This run uses the ASAP7 PDK with modified .lib files. The gates' delay, capacitance and power values were changed, so the results differ from those of the original ASAP7. The other PDK files (.lef, .gds, wire RC) are unchanged.

==> src/rtl/addsub_pkg.sv <==
// Shared definitions for the pipelined adder/subtractor: opcode encoding and a
// parameter sanity check used at elaboration time.
package addsub_pkg;

    localparam logic OP_ADD = 1'b0;
    localparam logic OP_SUB = 1'b1;

    function automatic bit width_ok(input int width, input int chunk);
        return (chunk > 0) && (width >= chunk) && ((width % chunk) == 0);
    endfunction

endpackage

==> src/rtl/ripple_chunk.sv <==
// Combinational CHUNK-bit ripple-carry adder; also exposes the carry into the
// top bit so the caller can derive signed overflow.
module ripple_chunk #(
    parameter int CHUNK = 4
) (
    input  logic [CHUNK-1:0] a,
    input  logic [CHUNK-1:0] b,
    input  logic             cin,
    output logic [CHUNK-1:0] s,
    output logic             cout,
    output logic             c_msb
);

    logic carry;

    // Carry is walked bit by bit in one process so the chain stays a single
    // acyclic combinational path.
    always_comb begin
        s     = '0;
        c_msb = 1'b0;
        carry = cin;
        for (int i = 0; i < CHUNK; i++) begin
            if (i == CHUNK - 1) begin
                c_msb = carry;
            end
            s[i]  = a[i] ^ b[i] ^ carry;
            carry = (a[i] & b[i]) | (carry & (a[i] ^ b[i]));
        end
        cout = carry;
    end

endmodule

==> src/rtl/pipelined_addsub.sv <==
// WIDTH-bit adder/subtractor split into CHUNK-bit ripple stages with a
// valid/ready handshake on both ends; one stage per clock, compacting on stall.
module pipelined_addsub
    import addsub_pkg::*;
#(
    parameter int WIDTH = 16,
    parameter int CHUNK = 4
) (
    input  logic             Clock,
    input  logic             Resetn,
    input  logic             in_valid,
    output logic             in_ready,
    input  logic [WIDTH-1:0] a,
    input  logic [WIDTH-1:0] b,
    input  logic             c_in,
    input  logic             sub,
    output logic             out_valid,
    input  logic             out_ready,
    output logic [WIDTH-1:0] s,
    output logic             c_out,
    output logic             ovf
);

    localparam int STAGES = WIDTH / CHUNK;

    if (!width_ok(WIDTH, CHUNK)) begin : g_bad_width
        $error("pipelined_addsub: WIDTH must be a positive multiple of CHUNK");
    end

    // Per-stage state
    logic [STAGES-1:0] valid_q, valid_d;
    logic [STAGES-1:0] carry_q, carry_d;
    logic [WIDTH-1:0]  res_q [STAGES];
    logic [WIDTH-1:0]  res_d [STAGES];
    logic [WIDTH-1:0]  opa_q [STAGES];
    logic [WIDTH-1:0]  opa_d [STAGES];
    logic [WIDTH-1:0]  opb_q [STAGES];
    logic [WIDTH-1:0]  opb_d [STAGES];
    logic              cmsb_q, cmsb_d;

    // What each stage would load this cycle
    logic [STAGES-1:0] src_valid;
    logic [STAGES-1:0] src_cin;
    logic [WIDTH-1:0]  src_a   [STAGES];
    logic [WIDTH-1:0]  src_b   [STAGES];
    logic [WIDTH-1:0]  src_res [STAGES];

    logic [CHUNK-1:0]  sum_chunk [STAGES];
    logic [STAGES-1:0] cout_chunk;
    logic [STAGES-1:0] cmsb_chunk;
    logic [STAGES-1:0] adv;
    logic [STAGES-1:0] load;

    for (genvar gi = 0; gi < STAGES; gi++) begin : g_stage
        logic [WIDTH-1:0] merged;

        if (gi == 0) begin : g_head
            assign src_valid[gi] = in_valid;
            assign src_a[gi]     = a;
            assign src_b[gi]     = (sub == OP_ADD) ? b : ~b;
            assign src_cin[gi]   = (sub == OP_SUB) ? 1'b1 : c_in;
            assign src_res[gi]   = '0;
        end else begin : g_body
            assign src_valid[gi] = valid_q[gi-1];
            assign src_a[gi]     = opa_q[gi-1];
            assign src_b[gi]     = opb_q[gi-1];
            assign src_cin[gi]   = carry_q[gi-1];
            assign src_res[gi]   = res_q[gi-1];
        end

        // A stage may advance if it, or any stage downstream of it, is empty,
        // or the consumer takes the result; written flat to avoid a
        // combinational chain through adv itself.
        assign adv[gi]  = out_ready | ~(&valid_q[STAGES-1:gi]);
        assign load[gi] = adv[gi] & src_valid[gi];

        ripple_chunk #(
            .CHUNK (CHUNK)
        ) u_chunk (
            .a     (src_a[gi][gi*CHUNK +: CHUNK]),
            .b     (src_b[gi][gi*CHUNK +: CHUNK]),
            .cin   (src_cin[gi]),
            .s     (sum_chunk[gi]),
            .cout  (cout_chunk[gi]),
            .c_msb (cmsb_chunk[gi])
        );

        always_comb begin
            merged                      = src_res[gi];
            merged[gi*CHUNK +: CHUNK]   = sum_chunk[gi];
        end

        assign valid_d[gi] = adv[gi] ? src_valid[gi] : valid_q[gi];
        assign carry_d[gi] = load[gi] ? cout_chunk[gi] : carry_q[gi];
        assign res_d[gi]   = load[gi] ? merged : res_q[gi];
        assign opa_d[gi]   = load[gi] ? src_a[gi] : opa_q[gi];
        assign opb_d[gi]   = load[gi] ? src_b[gi] : opb_q[gi];
    end

    assign cmsb_d = load[STAGES-1] ? cmsb_chunk[STAGES-1] : cmsb_q;

    always_ff @(posedge Clock or negedge Resetn) begin
        if (!Resetn) begin
            valid_q <= '0;
            carry_q <= '0;
            cmsb_q  <= 1'b0;
            for (int k = 0; k < STAGES; k++) begin
                res_q[k] <= '0;
                opa_q[k] <= '0;
                opb_q[k] <= '0;
            end
        end else begin
            valid_q <= valid_d;
            carry_q <= carry_d;
            cmsb_q  <= cmsb_d;
            res_q   <= res_d;
            opa_q   <= opa_d;
            opb_q   <= opb_d;
        end
    end

    assign in_ready  = adv[0];
    assign out_valid = valid_q[STAGES-1];
    assign s         = res_q[STAGES-1];
    assign c_out     = carry_q[STAGES-1];
    assign ovf       = carry_q[STAGES-1] ^ cmsb_q;

endmodule

==> config.mk <==
export PLATFORM = asap7
export DESIGN_NAME = pipelined_addsub
export DESIGN_NICKNAME = d
export VERILOG_FILES = /design/src/rtl/addsub_pkg.sv /design/src/rtl/ripple_chunk.sv /design/src/rtl/pipelined_addsub.sv
export SDC_FILE = /design/constraint.sdc
export NUM_CORES = 1
export LEC_CHECK = 0
export BC_NLDM_LIB_FILES = /design/modified/asap7sc7p5t_AO_RVT_FF_nldm_211120.lib /design/modified/asap7sc7p5t_INVBUF_RVT_FF_nldm_220122.lib /design/modified/asap7sc7p5t_OA_RVT_FF_nldm_211120.lib /design/modified/asap7sc7p5t_SIMPLE_RVT_FF_nldm_211120.lib /design/modified/asap7sc7p5t_SEQ_RVT_FF_nldm_220123.lib
export BUFFER_PORTS_ARGS = -buffer_cell BUFx2_ASAP7_75t_R
export CAP_MARGIN = 20
export CORE_UTILIZATION = 64
export CORNER = BC
export DETAILED_ROUTE_END_ITERATION = 8
export HOLD_SLACK_MARGIN = 6.0
export PLACE_DENSITY = 0.87
export SYNTH_ARGS = -nofsm -noshare
export SYNTH_HDL_FRONTEND = slang
export SYNTH_SLANG_ARGS = --single-unit
==> constraint.sdc <==
# times in ps, capacitances in fF
create_clock -name Clock -period 320 [get_ports Clock]
set_clock_uncertainty 10 [all_clocks]
set_input_delay 32 -clock Clock [delete_from_list [all_inputs] [get_ports Clock]]
set_output_delay 32 -clock Clock [all_outputs]
set_load 0.5 [all_outputs]
==> asap7_excerpts/config.mk <==
# From asap7/config.mk (excerpt)
# The design's config.mk overrides what is set with ?=.
export DONT_USE_CELLS          = *x1p*_ASAP7* *xp*_ASAP7*
export DONT_USE_CELLS          += SDF* ICG*
export PLACE_DENSITY ?= 0.60
export MIN_ROUTING_LAYER       ?= M2
export MIN_CLK_ROUTING_LAYER   ?= M4
export MAX_ROUTING_LAYER       ?= M7
==> asap7_excerpts/tech.lef <==
# From asap7/lef/asap7_tech_1x_201209.lef (excerpt)
LAYER M2
  TYPE ROUTING ;
  DIRECTION HORIZONTAL ;
  WIDTH 0.018 ;
  PITCH 0.045 0.036 ;
END M2
LAYER M3
  TYPE ROUTING ;
  DIRECTION VERTICAL ;
  PITCH 0.036 ;
  WIDTH 0.018 ;
END M3
LAYER M4
  TYPE ROUTING ;
  DIRECTION HORIZONTAL ;
  PITCH 0.048 ;
  WIDTH 0.024 ;
END M4
LAYER M5
  TYPE ROUTING ;
  DIRECTION VERTICAL ;
  PITCH 0.048 ;
  WIDTH 0.024 ;
END M5
LAYER M6
  TYPE ROUTING ;
  DIRECTION HORIZONTAL ;
  PITCH 0.064 ;
  WIDTH 0.032 ;
END M6
LAYER M7
  TYPE ROUTING ;
  DIRECTION VERTICAL ;
  PITCH 0.064 ;
  WIDTH 0.032 ;
  TYPE ROUTING ;
  DIRECTION VERTICAL ;
END M7
# From asap7/lef/asap7sc7p5t_28_R_1x_220121a.lef (excerpt)
SITE asap7sc7p5t
  CLASS CORE ;
  SIZE 0.054 BY 0.270 ;
END asap7sc7p5t
==> asap7_excerpts/setRC.tcl <==
# From asap7/setRC.tcl (excerpt)
# Resistance in kohm and capacitance in fF, per um of wire. Final timing uses extracted values instead.
set_layer_rc -layer M2 -resistance 4.62311E-02 -capacitance 1.84542E-01
set_layer_rc -layer M3 -resistance 3.63251E-02 -capacitance 1.53955E-01
set_layer_rc -layer M4 -resistance 2.03083E-02 -capacitance 1.89434E-01
set_layer_rc -layer M5 -resistance 1.93005E-02 -capacitance 1.71593E-01
set_layer_rc -layer M6 -resistance 1.18619E-02 -capacitance 1.76146E-01
set_layer_rc -layer M7 -resistance 1.25311E-02 -capacitance 1.47030E-01
set_wire_rc -signal -resistance 3.23151E-02 -capacitance 1.73323E-01
set_wire_rc -clock -resistance 5.13971E-02 -capacitance 1.44549E-01
==> asap7_excerpts/modified/cells.lib <==
/* modified .lib: these are not the original PDK's values */
/* Excerpt of the modified library that the flow read. It holds, for a selection of cell families,
   the type with the most instances after synthesis of the first run. It also covers part of the
   worst setup path after layout of the first run. Some of that path's arcs have their delay table,
   with only the index points near the path's slews and loads. Further tables are examples, with
   their first few index points only. All files have the units and conditions of the first.
   Everything else is left out. */
/* /design/modified/asap7sc7p5t_AO_RVT_FF_nldm_211120.lib (modified) */
library (asap7sc7p5t_AO_RVT_FF_nldm_211120) {
  delay_model : table_lookup;
  capacitive_load_unit (1,ff);
  leakage_power_unit : "1pW";
  time_unit : "1ps";
  voltage_unit : "1V";
  input_threshold_pct_fall : 50;
  input_threshold_pct_rise : 50;
  nom_voltage : 0.77;
  output_threshold_pct_fall : 50;
  output_threshold_pct_rise : 50;
  slew_lower_threshold_pct_fall : 10;
  slew_lower_threshold_pct_rise : 10;
  slew_upper_threshold_pct_fall : 90;
  slew_upper_threshold_pct_rise : 90;
  lu_table_template (delay_template_7x7_x1) {
    variable_1 : input_net_transition;
    variable_2 : total_output_net_capacitance;
  }
  power_lut_template (power_template_7x7_x1) {
    variable_1 : input_transition_time;
    variable_2 : total_output_net_capacitance;
  }
  cell (AOI21x1_ASAP7_75t_R) {
    area : 0.11664;
    leakage_power () {
      value : 130.884;
    }
    pin (Y) {
      direction : output;
      function : "(!A1 * !B) + (!A2 * !B)";
      timing () {
        related_pin : "A1";
        timing_sense : negative_unate;
        timing_type : combinational;
        cell_rise (delay_template_7x7_x1) {
          index_1 ("5, 10, 20");
          index_2 ("0.36, 0.72");
          values ( \
            "3.28248, 3.8524", \
            "3.79959, 4.43318", \
            "4.50709, 5.23663" \
          );
        }
      }
      internal_power () {
        related_pin : "B";
        when : "(!A1 * !A2)";
        rise_power (power_template_7x7_x1) {
          index_1 ("5, 10, 20");
          index_2 ("0.36, 0.72");
          values ( \
            "0.289072, 0.293328", \
            "0.284207, 0.286568", \
            "0.287985, 0.28883" \
          );
        }
      }
    }
    pin (A1) {
      direction : input;
      capacitance : 1.59933;
    }
    pin (A2) {
      direction : input;
      capacitance : 1.4058;
    }
    pin (B) {
      direction : input;
      capacitance : 1.60169;
    }
  }
}
/* /design/modified/asap7sc7p5t_INVBUF_RVT_FF_nldm_220122.lib (modified) */
library (asap7sc7p5t_INVBUF_RVT_FF_nldm_211120) {
  lu_table_template (delay_template_7x7_x1) {
    variable_1 : input_net_transition;
    variable_2 : total_output_net_capacitance;
  }
  cell (BUFx2_ASAP7_75t_R) {
    area : 0.0729;
    leakage_power () {
      value : 120.03;
    }
    pin (Y) {
      direction : output;
      function : "A";
    }
    pin (A) {
      direction : input;
      capacitance : 0.502027;
    }
  }
  cell (BUFx3_ASAP7_75t_R) {
    area : 0.08748;
    pin (Y) {
      direction : output;
      function : "A";
      timing () {
        related_pin : "A";
        timing_sense : positive_unate;
        timing_type : combinational;
        cell_fall (delay_template_7x7_x1) {
          index_1 ("5, 10");
          index_2 ("23.04, 46.08, 92.16");
          values ( \
            "16.7068, 26.55, 46.1848", \
            "17.5999, 27.4476, 47.0794" \
          );
        }
      }
    }
    pin (A) {
      direction : input;
      capacitance : 0.603356;
    }
  }
  cell (INVx1_ASAP7_75t_R) {
    area : 0.04374;
    leakage_power () {
      value : 50.8813;
    }
    pin (Y) {
      direction : output;
      function : "!A";
      timing () {
        related_pin : "A";
        timing_sense : negative_unate;
        timing_type : combinational;
        cell_rise (delay_template_7x7_x1) {
          index_1 ("5, 10, 20");
          index_2 ("0.72, 1.44, 2.88");
          values ( \
            "3.03736, 4.19227, 6.45377", \
            "3.90171, 5.17572, 7.42704", \
            "5.12494, 6.81721, 9.48384" \
          );
        }
      }
    }
    pin (A) {
      direction : input;
      capacitance : 0.594833;
    }
  }
}
/* /design/modified/asap7sc7p5t_OA_RVT_FF_nldm_211120.lib (modified) */
library (asap7sc7p5t_OA_RVT_FF_nldm_211120) {
  lu_table_template (delay_template_7x7_x1) {
    variable_1 : input_net_transition;
    variable_2 : total_output_net_capacitance;
  }
  power_lut_template (power_template_7x7_x1) {
    variable_1 : input_transition_time;
    variable_2 : total_output_net_capacitance;
  }
  cell (OA21x2_ASAP7_75t_R) {
    area : 0.10206;
    leakage_power () {
      value : 98.2662;
    }
    pin (Y) {
      direction : output;
      function : "(A1 * B) + (A2 * B)";
      timing () {
        related_pin : "A1";
        timing_sense : positive_unate;
        timing_type : combinational;
        cell_rise (delay_template_7x7_x1) {
          index_1 ("40, 80, 160");
          index_2 ("1.44, 2.88");
          values ( \
            "17.9265, 19.8437", \
            "21.9961, 23.9393", \
            "27.2074, 29.3113" \
          );
        }
      }
      internal_power () {
        related_pin : "B";
        when : "(!A1 * A2)";
        rise_power (power_template_7x7_x1) {
          index_1 ("5, 10");
          index_2 ("1.44, 2.88");
          values ( \
            "0.19899, 0.208199", \
            "0.193583, 0.202181" \
          );
        }
      }
    }
    pin (A1) {
      direction : input;
      capacitance : 0.674009;
    }
    pin (A2) {
      direction : input;
      capacitance : 0.706854;
    }
    pin (B) {
      direction : input;
      capacitance : 0.69359;
    }
  }
}
/* /design/modified/asap7sc7p5t_SIMPLE_RVT_FF_nldm_211120.lib (modified) */
library (asap7sc7p5t_SIMPLE_RVT_FF_nldm_250407) {
  lu_table_template (delay_template_7x7) {
    variable_1 : input_net_transition;
    variable_2 : total_output_net_capacitance;
  }
  cell (AND3x1_ASAP7_75t_R) {
    area : 0.08748;
    cell_leakage_power : 68.3512;
    leakage_power () {
      value : 68.3512;
    }
    pin (Y) {
      direction : output;
      function : "(A * B * C)";
      timing () {
        related_pin : "A";
        timing_sense : positive_unate;
        timing_type : combinational;
        cell_rise (delay_template_7x7) {
          index_1 ("5, 10, 20");
          index_2 ("0.72, 1.44, 2.88");
          values ( \
            "9.62064, 11.1842, 13.8542", \
            "10.3876, 11.9425, 14.6083", \
            "11.908, 13.471, 16.1452" \
          );
        }
      }
    }
    pin (A) {
      direction : input;
      capacitance : 0.712121;
    }
    pin (B) {
      direction : input;
      capacitance : 0.667567;
    }
    pin (C) {
      direction : input;
      capacitance : 0.703505;
    }
  }
  cell (FAx1_ASAP7_75t_R) {
    area : 0.20412;
    cell_leakage_power : 181.788;
    leakage_power () {
      value : 181.788;
    }
    pin (CON) {
      direction : output;
      function : "(!A * !B) + (!A * !CI) + (!B * !CI)";
      timing () {
        related_pin : "A";
        timing_sense : negative_unate;
        timing_type : combinational;
        cell_rise (delay_template_7x7) {
          index_1 ("5, 10");
          index_2 ("0.72, 1.44");
          values ( \
            "12.501, 15.8651", \
            "13.7064, 17.0818" \
          );
        }
      }
    }
    pin (SN) {
      direction : output;
      function : "(A * B * !CI) + (A * !B * CI) + (!A * B * CI) + (!A * !B * !CI)";
    }
    pin (A) {
      direction : input;
      capacitance : 1.92068;
    }
    pin (B) {
      direction : input;
      capacitance : 2.10746;
    }
    pin (CI) {
      direction : input;
      capacitance : 1.55221;
    }
  }
  cell (NAND2x2_ASAP7_75t_R) {
    area : 0.1458;
    cell_leakage_power : 146.047;
    leakage_power () {
      value : 146.047;
    }
    pin (Y) {
      direction : output;
      function : "(!A) + (!B)";
      timing () {
        related_pin : "B";
        timing_sense : negative_unate;
        timing_type : combinational;
        cell_rise (delay_template_7x7) {
          index_1 ("20, 40, 80");
          index_2 ("23.04, 46.08");
          values ( \
            "36.9594, 64.748", \
            "43.2831, 71.1253", \
            "55.8286, 84.0064" \
          );
        }
      }
    }
    pin (A) {
      direction : input;
      capacitance : 2.70783;
    }
    pin (B) {
      direction : input;
      capacitance : 2.86607;
    }
  }
  cell (NOR2x2_ASAP7_75t_R) {
    area : 0.1458;
    cell_leakage_power : 144.045;
    leakage_power () {
      value : 144.045;
    }
    pin (Y) {
      direction : output;
      function : "(!A * !B)";
      timing () {
        related_pin : "A";
        timing_sense : negative_unate;
        timing_type : combinational;
        cell_rise (delay_template_7x7) {
          index_1 ("5, 10");
          index_2 ("1.44, 2.88");
          values ( \
            "6.48821, 8.32", \
            "7.62992, 9.52546" \
          );
        }
      }
    }
    pin (A) {
      direction : input;
      capacitance : 2.38239;
    }
    pin (B) {
      direction : input;
      capacitance : 2.51604;
    }
  }
  cell (OR2x2_ASAP7_75t_R) {
    area : 0.08748;
    cell_leakage_power : 99.3231;
    leakage_power () {
      value : 99.3231;
    }
    pin (Y) {
      direction : output;
      function : "(A) + (B)";
    }
    pin (A) {
      direction : input;
      capacitance : 0.562637;
    }
    pin (B) {
      direction : input;
      capacitance : 0.560601;
    }
  }
  cell (OR5x1_ASAP7_75t_R) {
    area : 0.11664;
    pin (Y) {
      direction : output;
      function : "(A) + (B) + (C) + (D) + (E)";
      timing () {
        related_pin : "B";
        timing_sense : positive_unate;
        timing_type : combinational;
        cell_fall (delay_template_7x7) {
          index_1 ("40, 80, 160");
          index_2 ("0.72, 1.44");
          values ( \
            "24.289, 26.5406", \
            "28.6588, 30.9494", \
            "35.7196, 38.1246" \
          );
        }
      }
    }
    pin (A) {
      direction : input;
      capacitance : 0.555993;
    }
    pin (B) {
      direction : input;
      capacitance : 0.512028;
    }
    pin (C) {
      direction : input;
      capacitance : 0.510065;
    }
    pin (D) {
      direction : input;
      capacitance : 0.510462;
    }
    pin (E) {
      direction : input;
      capacitance : 0.550416;
    }
  }
  cell (TIEHIx1_ASAP7_75t_R) {
    area : 0.04374;
    cell_leakage_power : 1.38375;
    leakage_power () {
      value : 1.38375;
    }
    pin (H) {
      direction : output;
      function : "1";
    }
  }
  cell (XNOR2x2_ASAP7_75t_R) {
    area : 0.16038;
    cell_leakage_power : 236.178;
    leakage_power () {
      value : 236.178;
    }
    pin (Y) {
      direction : output;
      function : "(A * B) + (!A * !B)";
      timing () {
        related_pin : "A";
        timing_sense : non_unate;
        timing_type : combinational;
        cell_rise (delay_template_7x7) {
          index_1 ("5, 10");
          index_2 ("1.44, 2.88");
          values ( \
            "14.3074, 15.8719", \
            "15.1046, 16.6728" \
          );
        }
      }
    }
    pin (A) {
      direction : input;
      capacitance : 0.984838;
    }
    pin (B) {
      direction : input;
      capacitance : 0.923049;
    }
  }
}
/* /design/modified/asap7sc7p5t_SEQ_RVT_FF_nldm_220123.lib (modified) */
library (asap7sc7p5t_SEQ_RVT_FF_nldm_220123) {
  lu_table_template (delay_template_7x7) {
    variable_1 : input_net_transition;
    variable_2 : total_output_net_capacitance;
  }
  power_lut_template (passive_power_template_7x1) {
    variable_1 : input_transition_time;
  }
  cell (DFFASRHQNx1_ASAP7_75t_R) {
    area : 0.37908;
    leakage_power () {
      value : 198.298;
    }
    pin (QN) {
      direction : output;
      function : "IQN";
      timing () {
        related_pin : "CLK";
        timing_sense : non_unate;
        timing_type : rising_edge;
        cell_fall (delay_template_7x7) {
          index_1 ("10, 20");
          index_2 ("11.52, 23.04");
          values ( \
            "45.5453, 62.7248", \
            "47.2828, 64.4589" \
          );
        }
      }
    }
    pin (CLK) {
      direction : input;
      capacitance : 0.52831;
      internal_power () {
        when : "(!D * !RESETN * !SETN * !QN)";
        rise_power (passive_power_template_7x1) {
          index_1 ("5, 10");
          values ( \
            "0.357915, 0.352736" \
          );
        }
      }
    }
    pin (D) {
      direction : input;
      capacitance : 0.6546;
    }
    pin (RESETN) {
      direction : input;
      capacitance : 0.843054;
    }
    pin (SETN) {
      direction : input;
      capacitance : 1.22268;
    }
    ff (IQN,IQNN) {
      clear : "!SETN";
      clocked_on : "CLK";
      next_state : "!D";
      preset : "!RESETN";
    }
  }
}
The following results are with the modified .lib, not the original.
=== Word-level counts from Yosys, hierarchy flattened ===
Cells that the tools add are included.

* Mux-type cells: 2
* Bitwise logic cells: 94
* Reduce and logical (&&, ||, !) cells: 3

{| class="wikitable"
|+ Operator list
! kind !! count
|-
| $and A1 B1 Y1 || 36
|-
| $xor A1 B1 Y1 || 33
|-
| $or A1 B1 Y1 || 20
|-
| $mux W16 || 1
|-
| $not A16 Y16 || 1
|-
| $not A1 Y1 || 4
|-
| $reduce_and A4 Y1 || 1
|-
| $reduce_and A3 Y1 || 1
|-
| $reduce_and A2 Y1 || 1
|-
| $mux W1 || 1
|}

* Register bits: 145
* Input port bits: 38
* Word-level logic and storage cells: 118

=== Longest topological paths before layout ===
Gate-level depths: netlist of the first run.

* Word-level depth: 11
* Gate-level depth with buffers: 11
* Depth with buffers taken out: 10

=== Hierarchy ===
From an unflattened synthesis of the first run, not the netlist that was laid out.

* Cell total of the unflattened synthesis: 453
* Area, all modules: 70.713 um^2

{| class="wikitable"
|+ By module, submodules not included
! module !! instances !! cells each !! area each (um^2)
|-
| pipelined_addsub || 1 || 405 || 65.114
|-
| ripple_chunk || 4 || 12 || 1.400
|}

=== Worst setup path before layout of the first run ===
OpenSTA, ideal clock, no wires.

* Path kind: input to register
* Start point: input sub
* End point: register res_q (netlist bit g_stage[1].merged[3])
* Setup time: 9.0 ps
* Arrival time: 169.8 ps
* Required time: 301.0 ps
* Path slack: 131.2 ps
* Stages: 10
* Buffers on the path: 2
* Cell sequence: BUFx2 BUFx2 XOR2x2 FAx1 INVx1 FAx1 INVx1 FAx1 FAx1 AO21x1

* Longest elaborated chain between the ends: 9
* Elaborated cells on any way between the ends: 16
* Those cells by class: mux (2); bitwise (14)

{| class="wikitable"
|+ RTL lines
! what !! RTL line !! source
|-
| start, declared || pipelined_addsub.sv:16 || <nowiki>input logic sub,</nowiki>
|-
| $mux W16 || pipelined_addsub.sv:60 || <nowiki>assign src_b[gi] = (sub == OP_ADD) ? b : ~b;</nowiki>
|-
| $xor A1 B1 Y1 || ripple_chunk.sv:27 || <nowiki>carry = (a[i] & b[i]) | (carry & (a[i] ^ b[i]));</nowiki>
|-
| $and A1 B1 Y1 || ripple_chunk.sv:27 ||
|-
| $or A1 B1 Y1 || ripple_chunk.sv:27 ||
|-
| $and A1 B1 Y1 || ripple_chunk.sv:27 ||
|-
| $or A1 B1 Y1 || ripple_chunk.sv:27 ||
|-
| $and A1 B1 Y1 || ripple_chunk.sv:27 ||
|-
| $or A1 B1 Y1 || ripple_chunk.sv:27 ||
|-
| $xor A1 B1 Y1 (*) || ripple_chunk.sv:26 || <nowiki>s[i] = a[i] ^ b[i] ^ carry;</nowiki>
|-
| via g_stage[0].merged[3] || pipelined_addsub.sv:55 || <nowiki>logic [WIDTH-1:0] merged;</nowiki>
|-
| end signal, assigned || pipelined_addsub.sv:116 || <nowiki>res_q <= res_d;</nowiki>
|-
| end, declared || pipelined_addsub.sv:33 || <nowiki>logic [WIDTH-1:0] res_q [STAGES];</nowiki>
|}

Mark *: on every way through the listed nets, which the timed path passes. The rest lies on a longest branch.
A chain may end at the register's enable or synchronous reset.

=== Worst setup path after layout of the first run ===
* Start point: register valid_q[2]
* End point: register opb_q[53] (netlist bit)

* Longest elaborated chain between the ends: 4

{| class="wikitable"
|+ RTL lines
! what !! RTL line !! source
|-
| start, declared || pipelined_addsub.sv:31 || <nowiki>logic [STAGES-1:0] valid_q, valid_d;</nowiki>
|-
| start signal, assigned || pipelined_addsub.sv:113 || <nowiki>valid_q <= valid_d;</nowiki>
|-
| $reduce_and A4 Y1 || pipelined_addsub.sv:74 || <nowiki>assign adv[gi] = out_ready | ~(&valid_q[STAGES-1:gi]);</nowiki>
|-
| $not A1 Y1 || pipelined_addsub.sv:74 ||
|-
| $or A1 B1 Y1 || pipelined_addsub.sv:74 ||
|-
| $and A1 B1 Y1 || pipelined_addsub.sv:75 || <nowiki>assign load[gi] = adv[gi] & src_valid[gi];</nowiki>
|-
| end signal, assigned || pipelined_addsub.sv:118 || <nowiki>opb_q <= opb_d;</nowiki>
|-
| end, declared || pipelined_addsub.sv:37 || <nowiki>logic [WIDTH-1:0] opb_q [STAGES];</nowiki>
|}

No other way between the ends.

=== Cells and area after synthesis of the first run, for the excerpt's cell types ===
{| class="wikitable"
|+ Cells by type
! cell !! count !! area (um^2)
|-
| DFFASRHQNx1 || 97 || 36.771
|-
| AOI21x1 || 84 || 9.798
|-
| INVx1 || 60 || 2.624
|-
| OA21x2 || 43 || 4.389
|-
| AND3x1 || 41 || 3.587
|-
| BUFx2 || 20 || 1.458
|-
| FAx1 || 16 || 3.266
|-
| XNOR2x2 || 9 || 1.443
|-
| BUFx3 || 5 || 0.437
|-
| NAND2x2 || 2 || 0.292
|-
| NOR2x2 || 2 || 0.292
|-
| OR2x2 || 2 || 0.175
|-
| OR5x1 || 1 || 0.117
|-
| TIEHIx1 || 1 || 0.044
|-
| other types (11) || 41 || 4.928
|-
| total || 424 || 69.620
|}

=== Slew, load and delay along the final worst setup path of the first run ===
Loads are pin plus wire capacitance. Wire resistance can move a delay away from a plain table lookup.

* Path kind: register to register
* Launch clock arrival: 24.8 ps

{| class="wikitable"
|+ Arc by arc
! cell !! arc !! edge in and out !! wire delay to the input (ps) !! input slew (ps) !! fanout !! load capacitance (fF) !! cell delay (ps)
|-
| DFFASRHQNx1 || CLK -> QN || rise -> fall || 0.0 || 16.3 || 23 || 21.31 || 60.2
|-
| OR5x1 || B -> Y || fall -> fall || 0.8 || 75.2 || 1 || 0.71 || 28.1
|-
| BUFx3 || A -> Y || fall -> fall || 0.1 || 8.5 || 33 || 36.69 || 16.0
|-
| NAND2x2 || B -> Y || fall -> rise || 10.6 || 50.6 || 20 || 24.75 || 46.7
|-
| OA21x2 || A1 -> Y || rise -> rise || 5.8 || 83.1 || 1 || 0.78 || 21.3
|}

* Arrival time: 214.4 ps
* Required time: 326.9 ps
* Path slack: 112.6 ps

The following results are with the modified .lib, not the original.
==> metrics.md, run 1 <==
| Metric | Value |
|---|---|
| Status | `complete, no violations` |
| Row Count | `38` |
| Startpoint types | `register` |
| Top_reg_cell synth | `DFFASRHQNx1` |
| Fin crit share | `0.648` |
| Slew HR | `0.593` |
| Placeable Area | `around 110 sq um` |
| Worst Path Buf+Inv | `1` |
| Mapped Area | `around 70 sq um` |
| Share of cells above drive strength 1 | `0.276` |
| Ports | `just under 60` |
| Final critical-path required period | `207 ps` |
| Vias | `4105` |
| Drt first pass iters | `4` |
| Max-Cap Viols | `0` |
| Ys async rst share | `1.00` |
| Die width | `12.4 um` |
| Delay-heaviest family, CP | `simple AND/OR/NAND/NOR gates` |
| Initial DRC count | `123` |
| Final Hold Fails | `0` |
| Wire per inst | `about 1.5 um` |
| DP Cell Count | `roughly 630` |
| Crit. Startpoint | `valid_q[2]` |
| Overall power | `around 1500 uW` |
| ANT nets after route | `0` |
| Worst setup EP type | `register` |
| Max Slew Vio Count | `0` |
| Crit path DAT | `214 ps` |
| Fillers | `520` |
| Vias/cell | `between 6 and 7` |
| Power Density | `about 19000 mW/mm^2` |
| Die height | `12.4 um` |
| Fin Setup TNS | `0 ps` |
| Die area | `154 sq um` |
| Vias in the first global route | `just under 4000` |
| Crit path max fanout | `33` |
| Placer Congestion | `0.551` |
| Layout area overhead | `14.8%` |
| Count of different cell masters after synthesis | `25` |
| Post-synthesis register bit count | `97` |
| Slowest stage delay, CP | `60 ps` |
| H-tree Lvls | `3` |
| Gr ovfl total | `0` |
| Antenna Diode Count | `0` |
| Max stage delay cell, worst path | `DFFASRHQNx1` |
| DRC viols | `0` |
| Crit-path cells | `OR5x1 -> BUFx3 -> NAND2x2 -> OA21x2` |
| Worst EP required | `327 ps` |
| Syn Area/Cell | `between 0.15 and 0.2 sq um` |
| Post-synthesis sequential area ratio | `0.528` |
| Cells after Synth | `424` |
| F_max | `approximately 4800 MHz` |
| Post-DP HPWL | `about 770 um` |
| Nets | `632` |
| Worst skew pair latency | `approximately 26 ps` |
| Clock transition at path regs | `~17 ps` |
| CTS max path bufs | `2` |
| Largest net degree at the start of global routing | `73` |
| Crit Reg-Reg Startpoint | `valid_q[2]` |
| Yosys warnings | `1` |
| Total Routing Usage GR | `0.0867` |
| CTS tree | `built` |
| First-pass GRT wire length | `1.78 mm` |
| CTS sink cnt | `slightly below 100` |
| Final std cells w/o fill | `between 600 and 700` |
| Unrepaired setup endpoints after global routing | `false` |
| Hold Crit Class | `primary input to register` |
| Final setup fails | `0` |
| Worst VDD drop | `roughly 0.0081 V` |
| Port Buffers | `57` |
| Root Driver | `BUFx2` |
| Initial Utilization | `0.654` |
| P_leak | `~0.046 uW` |
| Kind of critical path | `register to register` |
| CTS buffer count | `9` |
| HP Start | `a[6]` |
| Detailed Route WL | `between 1 and 1.5 mm` |
| Tightest Pin Transition | `approximately 130 ps` |
[report_power, final]
group          switching (uW)  leakage, uW  internal (uW)  total (uW)
sequential                131       0.0124            686         816
clock                     139     0.000877           50.2         189
combinational             285       0.0327            226         511
[layer usage]
| metal | routed length (um) | GRT usage | vias up | part of all wire |
|---|---|---|---|---|
| M7 | 0 | 0 | - | 0 |
| M6 | 0 | 0 | 0 | 0 |
| M5 | 27 | 0.0313 | 0 | 0.027 |
| M4 | 117 | 0.0234 | 29 | 0.12 |
| M3 | 525 | 0.174 | 248 | 0.52 |
| M2 | 342 | 0.200 | 2278 | 0.34 |
| M1 | - | - | 1550 | - |
[final timing paths]
kind	slack [ps]	cells past startpoint	to
setup / recovery	113	4	opb_q[53]
hold / removal	8	3	opa_q[54]
setup reg to reg	113	4	opb_q[53]
hold reg to reg	12	1	s[0]
max in group asynchronous	248	5	opa_q[54]
min in group asynchronous	12	4	opa_q[61]
[sequential cells by signal (all words and copies together), names as in the netlist]
| signal | cells |
|---|---|
| opb_q | 24 |
| opa_q | 24 |
| cmsb_q | 1 |
| carry_q | 4 |
| s | 16 |
| g_stage.merged | 24 |
| valid_q | 4 |
[metrics by stage]
stage / worst slack [ps] / hold WS (ps) / cell area, sq um / utilization
final: 113 / 7.90 / 79.9 / 0.752
after global routing: 106 / 6.06 / 79.9 / 0.752
after global placement: 122 / 13.3 / 77.4 / 0.728
after floorplan: 131 / 11.5 / 73.8 / -
after CTS: 117 / 6.26 / 79.0 / 0.743
after detailed placement: 119 / 13.5 / 77.4 / 0.728
[worst min-delay path: stages]
cell    delay [ps]
BUFx2            6
AND3x1           6
AO21x1           7
[Yosys cell counts (2+ instances only)]
cell type	n	area (sq um)
NAND2x2	2	0.292
BUFx2	20	1.46
XOR2x2	8	1.28
BUFx6f	4	0.583
DFFASRHQNx1	97	36.8
BUFx12f	2	0.525
BUFx3	5	0.437
OA21x2	43	4.39
NAND2x1	2	0.175
AND3x1	41	3.59
FAx1	16	3.27
XNOR2x2	9	1.44
INVx1	60	2.62
OR2x2	2	0.175
BUFx4f	2	0.233
AOI21x1	84	9.80
AO21x1	18	1.57
NOR2x2	2	0.292
[what timing repair did]
item	CTS	global route
hold endpoints to repair	9	14
setup buffers	0	0
hold buffers	9	8
gates resized for setup	0	0
[cells by family after synthesis]
group / count (synthesis) / share of synthesized area
AO/OA/AOI/OAI: 146 / 0.228
flip-flops: 97 / 0.528
buffers and inverters: 93 / 0.0842
AND/OR/NAND/NOR: 54 / 0.0729
XOR/XNOR: 17 / 0.0392
adder cells (fa/ha/maj): 16 / 0.0469
other: 1 / 0.000628
[cells in the final DEF (no fill, tap or decap), types with 2 or more instances in the layout]
| cell type | n |
|---|---|
| NOR2x2 | 2 |
| DFFASRHQNx1 | 97 |
| TIEHIx1 | 97 |
| OA21x2 | 43 |
| NAND2x2 | 2 |
| FAx1 | 16 |
| INVx1 | 60 |
| AND3x1 | 41 |
| BUFx2 | 83 |
| OR2x2 | 2 |
| XOR2x2 | 8 |
| AOI21x1 | 84 |
| AO21x1 | 18 |
| NAND2x1 | 2 |
| XNOR2x2 | 9 |
| BUFx3 | 5 |
| BUFx4 | 2 |
[layout make-up]
type,count,area [sq um],share of cell area
clock buffers,11,0.860,0.0108
clock inverters,2,0.131,0.00164
inverters,60,2.62,0.0328
multi-input cells,233,26.9,0.337
flip-flops and latches,97,36.8,0.460
well taps,76,2.22,0.0277
tie cells,97,4.24,0.0531
repair buffers,80,6.15,0.0770
Power figures use the tool's default switching activity.
==> inputs of run 2 (changes only) <==
--- a/config.mk
+++ b/config.mk
@@ -5,14 +5,15 @@
 export SDC_FILE = /design/constraint.sdc
 export NUM_CORES = 1
 export LEC_CHECK = 0
+export ABC_AREA = 1
 export BC_NLDM_LIB_FILES = /design/modified/asap7sc7p5t_AO_RVT_FF_nldm_211120.lib /design/modified/asap7sc7p5t_INVBUF_RVT_FF_nldm_220122.lib /design/modified/asap7sc7p5t_OA_RVT_FF_nldm_211120.lib /design/modified/asap7sc7p5t_SIMPLE_RVT_FF_nldm_211120.lib /design/modified/asap7sc7p5t_SEQ_RVT_FF_nldm_220123.lib
 export BUFFER_PORTS_ARGS = -buffer_cell BUFx2_ASAP7_75t_R
 export CAP_MARGIN = 20
-export CORE_UTILIZATION = 64
+export CORE_UTILIZATION = 53
 export CORNER = BC
 export DETAILED_ROUTE_END_ITERATION = 8
 export HOLD_SLACK_MARGIN = 6.0
-export PLACE_DENSITY = 0.87
+export PLACE_DENSITY = 0.77
 export SYNTH_ARGS = -nofsm -noshare
 export SYNTH_HDL_FRONTEND = slang
 export SYNTH_SLANG_ARGS = --single-unit
==> constraint.sdc (replaced) <==
# times in ps, capacitances in fF
create_clock -name Clock -period 180 [get_ports Clock]
set_clock_uncertainty 10 [all_clocks]
set_input_delay 18 -clock Clock [delete_from_list [all_inputs] [get_ports Clock]]
set_output_delay 18 -clock Clock [all_outputs]
set_load 0.5 [all_outputs]
The following results are with the modified .lib, not the original.
==> run 2 against run 1 <==
Compared with the run above:
- final cell count increased by 16%
- setup slack got worse by 96 ps
- via count increased by 10%
- critical path type unchanged
- largest power group unchanged
==> metrics.md, run 2 <==
| Metric | Value |
|---|---|
| Status | `complete, no violations` |
| NetSw | `between 1000 and 1500 uW` |
| Fin crit share | `0.908` |
| Die height | `approximately 14 um` |
| M4 routed WL | `around 110 um` |
| Slew HR | `0.765` |
| Syn Area/Cell | `about 0.16 sq um` |
| Die area | `~180 sq um` |
| H-tree Lvls | `3` |
| Top_reg_cell synth | `DFFASRHQNx1` |
| Port Buffers | `57` |
| Synth area leader | `DFFASRHQNx1` |
| Share of cells above drive strength 1 | `0.307` |
| Largest net degree at the start of global routing | `34` |
| Post-synth top cells | `97 x DFFASRHQNx1, 75 x INVx1, 72 x AO21x1` |
| Startpoint types | `register` |
| Vias in the first global route | `around 4300` |
| CTS sink cnt | `97` |
| Row Count | `42` |
| Yosys warnings | `1` |
| Worst VDD drop | `about 0.01 V` |
| Ys async rst share | `1.00` |
| Vias/cell | `just under 6` |
| Antenna Diode Count | `0` |
| Post-synthesis sequential area ratio | `0.520` |
| Post-synth top area share | `0.520` |
| XOR/XNOR share of the synthesized area | `0.0385` |
| ANT nets after route | `0` |
| Final setup fails | `0` |
| Tightest Pin Transition | `approximately 75 ps` |
| Final critical-path required period | `~160 ps` |
| CTS tree | `built` |
| WHS | `8.90 ps` |
| Design area | `~88 sq um` |
| Post-DP HPWL | `792 um` |
| Placeable Area | `130 sq um` |
| Dominant cells by area after synthesis | `DFFASRHQNx1 52%, AO21x1 8.9%, AOI211x1 7.2%` |
| Final Hold Fails | `0` |
| Post-synthesis compound-gate area fraction | `0.250` |
| CTS-repair resized insts | `0` |
| Crit path max fanout | `2` |
| F_max | `6120 MHz` |
| Highest-count cells in the layout ignoring fill and taps | `144 x BUFx2, 97 x DFFASRHQNx1, 97 x TIEHIx1` |
| Worst EP required | `roughly 190 ps` |
| Initial Utilization | `0.542` |
| Count of different cell masters after synthesis | `21` |
| Root Driver | `BUFx4` |
| Switching Share | `0.365` |
| Detailed Route WL | `about 1.1 mm` |
| Comb pwr share | `0.374` |
| Most common cell in the synthesized netlist | `DFFASRHQNx1` |
| M2 WL | `between 400 and 500 um` |
| Mapped Area | `roughly 71 sq um` |
| Gr ovfl total | `0` |
| DR WL M3 | `566 um` |
| Die width | `between 10 and 15 um` |
| Worst skew pair latency | `about 26 ps` |
| Placer Congestion | `0.511` |
| Drt first pass iters | `4` |
| First-pass GRT wire length | `around 1.9 mm` |
| Main combinational cell family by area after synthesis | `compound AO/OA/AOI/OAI gates` |
| Vias | `approximately 4500` |
| Worst setup EP type | `register` |
| Layout area overhead | `24.1%` |
| Max-Cap Viols | `0` |
| Internal | `1750 uW` |
| Max Slew Vio Count | `0` |
| Wire per inst | `between 1 and 1.5 um` |
| Kind of critical path | `register to register` |
| P_leak | `0.0473 uW` |
| Ports | `between 50 and 60` |
| Initial DRC count | `122` |
| Clock Power Share | `0.148` |
| Unrepaired setup endpoints after global routing | `false` |
| Post-synthesis register bit count | `between 90 and 100` |
| Final core occ | `0.673` |
| Post-placement cell area | `between 70 and 80 sq um` |
| Simple logic cell fraction of the synthesized area | `0.0546` |
| Post-synthesis adder-cell area fraction | `0.0462` |
| Nets | `approximately 730` |
| CTS buffer count | `9` |
| Power Density | `31300 mW/mm^2` |
| Number of setup buffers added after CTS | `0` |
| Crit path DAT | `between 150 and 200 ps` |
| Hold Crit Class | `primary input to register` |
| CTS max path bufs | `2` |
| Total Routing Usage GR | `0.0819` |
| Clock transition at path regs | `roughly 13 ps` |
| Commonest non-fill, non-tap cell in the layout | `BUFx2` |
| Fillers | `643` |
| Sequential fraction of design power | `0.478` |
| Cells after Synth | `~440` |
| Fin Setup TNS | `0 ps` |
| DRC viols | `0` |
-- run 2: cells by family after synthesis --
logic type	Yosys count
simple gates	44
fa+ha+maj	16
other cells	1
buf+inv	111
compound gates	155
flops	97
xor+xnor	17
-- run 2: layout make-up --
cell class	instances	area, sq um	share of cell area
timing repair buffer	156	11.7	0.134
sequential	97	36.8	0.419
tap	84	2.45	0.0279
clock buffer	9	0.919	0.0105
tie	97	4.24	0.0483
clock inverter	7	0.539	0.00615
multi-input combinational	232	27.5	0.314
inverter	80	3.59	0.0409
-- run 2: what timing repair did --
item / in CTS / in global routing
endpoints found under the setup margin: 0 / 0
hold buffers: 86 / 1
endpoints found under the hold margin: 65 / 6
-- run 2: critical path, cell delays in order (launching register included) --
cell and delay, ps:
DFFASRHQNx1 29, INVx1 7, FAx1 14, INVx1 7, FAx1 13, INVx1 7, FAx1 13, INVx1 7
FAx1 35, OAI21x1 10
-- run 2: power by group through the flow --
stage	registers (uW)	logic, uW	clock network [uW]
6_report	1310	1030	405
5_1_grt	1330	1090	429
4_1_cts	1320	1030	407
3_5_place_dp	1330	986	0
3_3_place_gp	1330	972	0
2_1_floorplan	1320	834	0
-- run 2: worst paths after layout --
path	start	endpoint	slack [ps]	cells after the start
min in group asynchronous	Resetn	opa_q[45]	10	6
min	b[3]	g_stage[1].merged[3]	9	5
max reg2reg	opb_q[52]	g_stage[2].merged[7]	17	9
max	opb_q[52]	g_stage[2].merged[7]	17	9
min reg2reg	opb_q[55]	opb_q[55]	13	1
max in group asynchronous	Resetn	opb_q[28]	122	6
-- run 2: per-stage QoR --
step	power [uW]	worst slack, ps	instances
floorplan	2150	0.979	537
global placement	2300	13.3	659
detailed placement	2320	11.9	659
CTS	2760	15.2	761
global route	2850	8.63	762
finish	2750	16.6	762
-- run 2: metal layers --
metal	share of wire	vias up	track usage
M1	-	1737	-
M2	0.37	2519	0.190
M3	0.50	232	0.162
M4	0.097	29	0.0252
M5	0.027	0	0.0270
M6	0	0	0
M7	0	-	0
==> inputs of run 3 (changes only) <==
--- a/config.mk
+++ b/config.mk
@@ -12,8 +12,8 @@
 export CORE_UTILIZATION = 53
 export CORNER = BC
 export DETAILED_ROUTE_END_ITERATION = 8
-export HOLD_SLACK_MARGIN = 6.0
-export PLACE_DENSITY = 0.77
+export HOLD_SLACK_MARGIN = 2.0
+export PLACE_DENSITY_LB_ADDON = 0.05
 export SYNTH_ARGS = -nofsm -noshare
 export SYNTH_HDL_FRONTEND = slang
 export SYNTH_SLANG_ARGS = --single-unit
The following results are with the modified .lib, not the original.
==> run 3 against run 2 <==
Compared with the run above:
- non-clock buffer count shrank 30
- global-route usage shrank 0.23 points
- sequential share of layout area grew 0.98 points
- final area shrank 2.3%
- power shrank 0.54%
- hold slack lost 6.6 ps
- register-to-register slack is essentially flat
- via count shrank 5.2%
- final cell count shrank 3.9%
- maximum frequency grew 0.37%
- largest power group unchanged
- die area is the same
==> metrics.md, run 3 (synthesis results as in run 2) <==
| Metric | Value |
|---|---|
| Vias in the first global route | `around 4200` |
| Worst skew pair latency | `between 20 and 30 ps` |
| CTS sink cnt | `97` |
| Root Driver | `BUFx4` |
| DRC viols | `0` |
| Slew HR | `0.556` |
| Vias/cell | `~5.9` |
| Crit path max fanout | `2` |
| Crit Reg-Reg Startpoint | `opb_q[52]` |
| Placeable Area | `around 130 sq um` |
| Crit-path cells | `INVx1 -> FAx1 -> INVx1 -> FAx1 -> INVx1 -> FAx1 -> INVx1 -> FAx1 -> OAI21x1` |
| Commonest non-fill, non-tap cell in the layout | `BUFx2` |
| Gr ovfl total | `0` |
| Worst slack at placement | `10.5 ps` |
| Number of setup buffers added after CTS | `0` |
| Kind of critical path | `register to register` |
| Drt first pass iters | `4` |
| Status | `complete, no violations` |
| Clock transition at path regs | `about 13 ps` |
| Worst r2r dst | `g_stage[2].merged[7]` |
| Fin Setup TNS | `0 ps` |
| Max stage delay cell, worst path | `FAx1` |
| Nets | `about 700` |
| Port Buffers | `57` |
| Worst setup path endpoint | `g_stage[2].merged[7]` |
| Wire per inst | `approximately 1.5 um` |
| Max Slew Vio Count | `0` |
| Row Count | `42` |
| Initial DRC count | `120` |
| CTS buffer count | `9` |
| CTS-repair resized insts | `0` |
| H-tree Lvls | `3` |
| Final critical-path required period | `between 150 and 200 ps` |
| First-pass GRT wire length | `1.91 mm` |
| Cell depth of the worst setup path | `9` |
| Antenna Diode Count | `0` |
| Initial Utilization | `0.542` |
| Die height | `13.6 um` |
| Slowest stage delay, CP | `36 ps` |
| CTS max path bufs | `2` |
| P_leak | `between 0.04 and 0.05 uW` |
| Power Density | `~32000 mW/mm^2` |
| Hold Crit Class | `primary input to register` |
| Worst setup EP type | `register` |
| Detailed Route WL | `about 1.1 mm` |
| Layout area overhead | `21.2%` |
| Share of cells above drive strength 1 | `0.275` |
| Final setup fails | `0` |
| Ports | `58` |
| Largest net degree at the start of global routing | `between 50 and 60` |
| Worst Path Buf+Inv | `4` |
| Final Hold Fails | `0` |
| Final worst slack | `between 15 and 20 ps` |
| Vias | `~4300` |
| Die width | `~14 um` |
| Die area | `184 sq um` |
| FF-to-FF setup slack | `17 ps` |
| Startpoint types | `register` |
| Highest-count cells in the layout ignoring fill and taps | `114 x BUFx2, 97 x DFFASRHQNx1, 97 x TIEHIx1` |
| Hold_buf cts | `57` |
| Unrepaired setup endpoints after global routing | `false` |
| Crit. Startpoint | `opb_q[52]` |
| F_max | `between 6000 and 7000 MHz` |
| CTS tree | `built` |
| R2r worst-path depth | `9` |
| Delay-heaviest family, CP | `adder cells` |
| Tightest Pin Transition | `142 ps` |
| ANT nets after route | `0` |
| Placer Congestion | `~0.5` |
| Crit path DAT | `between 150 and 200 ps` |
| Max-Cap Viols | `0` |
| Post-DP HPWL | `774 um` |
| Worst EP required | `around 190 ps` |
| Fin crit share | `0.904` |
| Worst VDD drop | `around 0.0095 V` |
| Total Routing Usage GR | `0.0796` |
run 3: cell count changes in the layout (fill, tap and decap cells not counted), sizes merged:
cell	change
BUF	-29
INV	-1
run 3: final cells by class:
class	instances	area (sq um)
fill	728	44.7
sequential	97	36.8
multi-input combinational	232	27.5
timing repair buffer	126	9.65
tie	97	4.24
inverter	80	3.59
tap	84	2.45
clock buffer	10	1.02
clock inverter	6	0.496
run 3: stage by stage:
step / power [uW] / area, sq um / hold slack, ps / std cells / utilization
finish: 2730 / 85.7 / 2.31 / 732 / 0.657
CTS: 2750 / 85.7 / 2.46 / 732 / 0.657
detailed placement: 2320 / 80.1 / 13.6 / 659 / 0.614
global route: 2840 / 85.7 / 2.36 / 732 / 0.657
floorplan: 2150 / 75.0 / -2.48 / 537 / -
global placement: 2300 / 80.1 / 13.3 / 659 / 0.614
run 3: worst register-to-register path, stage by stage, from the launching register on:
cell and delay (ps):
DFFASRHQNx1 29, INVx1 7, FAx1 14, INVx1 7, FAx1 13, INVx1 7, FAx1 13, INVx1 7
FAx1 36, OAI21x1 11
run 3: worst min path at each step:
| stage | start | to | slack, ps | cells after the start |
|---|---|---|---|---|
| 2_1_floorplan | Resetn | carry_q[0] | -2 | 0 |
| 3_3_place_gp | opa_q[52] | opa_q[52] | 13 | 1 |
| 3_5_place_dp | opa_q[52] | opa_q[52] | 14 | 1 |
| 4_1_cts | a[2] | g_stage[1].merged[2] | 2 | 5 |
| 5_1_grt | a[0] | g_stage[1].merged[0] | 2 | 5 |
| 6_report | a[2] | g_stage[1].merged[2] | 2 | 5 |
run 3: where the power goes:
| part | switching [uW] | leakage (uW) | internal (uW) |
|---|---|---|---|
| combinational | 574 | 0.0322 | 430 |
| sequential | 140 | 0.0119 | 1170 |
| clock | 278 | 0.00161 | 137 |
| total | 992 | 0.0456 | 1740 |
run 3: routing by layer:
| metal | global-route usage | part of all wire | routed length (um) |
|---|---|---|---|
| M7 | 0 | 0 | 0 |
| M6 | 0 | 0 | 0 |
| M2 | 0.188 | 0.40 | 426 |
| M4 | 0.0256 | 0.085 | 91 |
| M5 | 0.0245 | 0.028 | 30 |
| M3 | 0.155 | 0.49 | 521 |
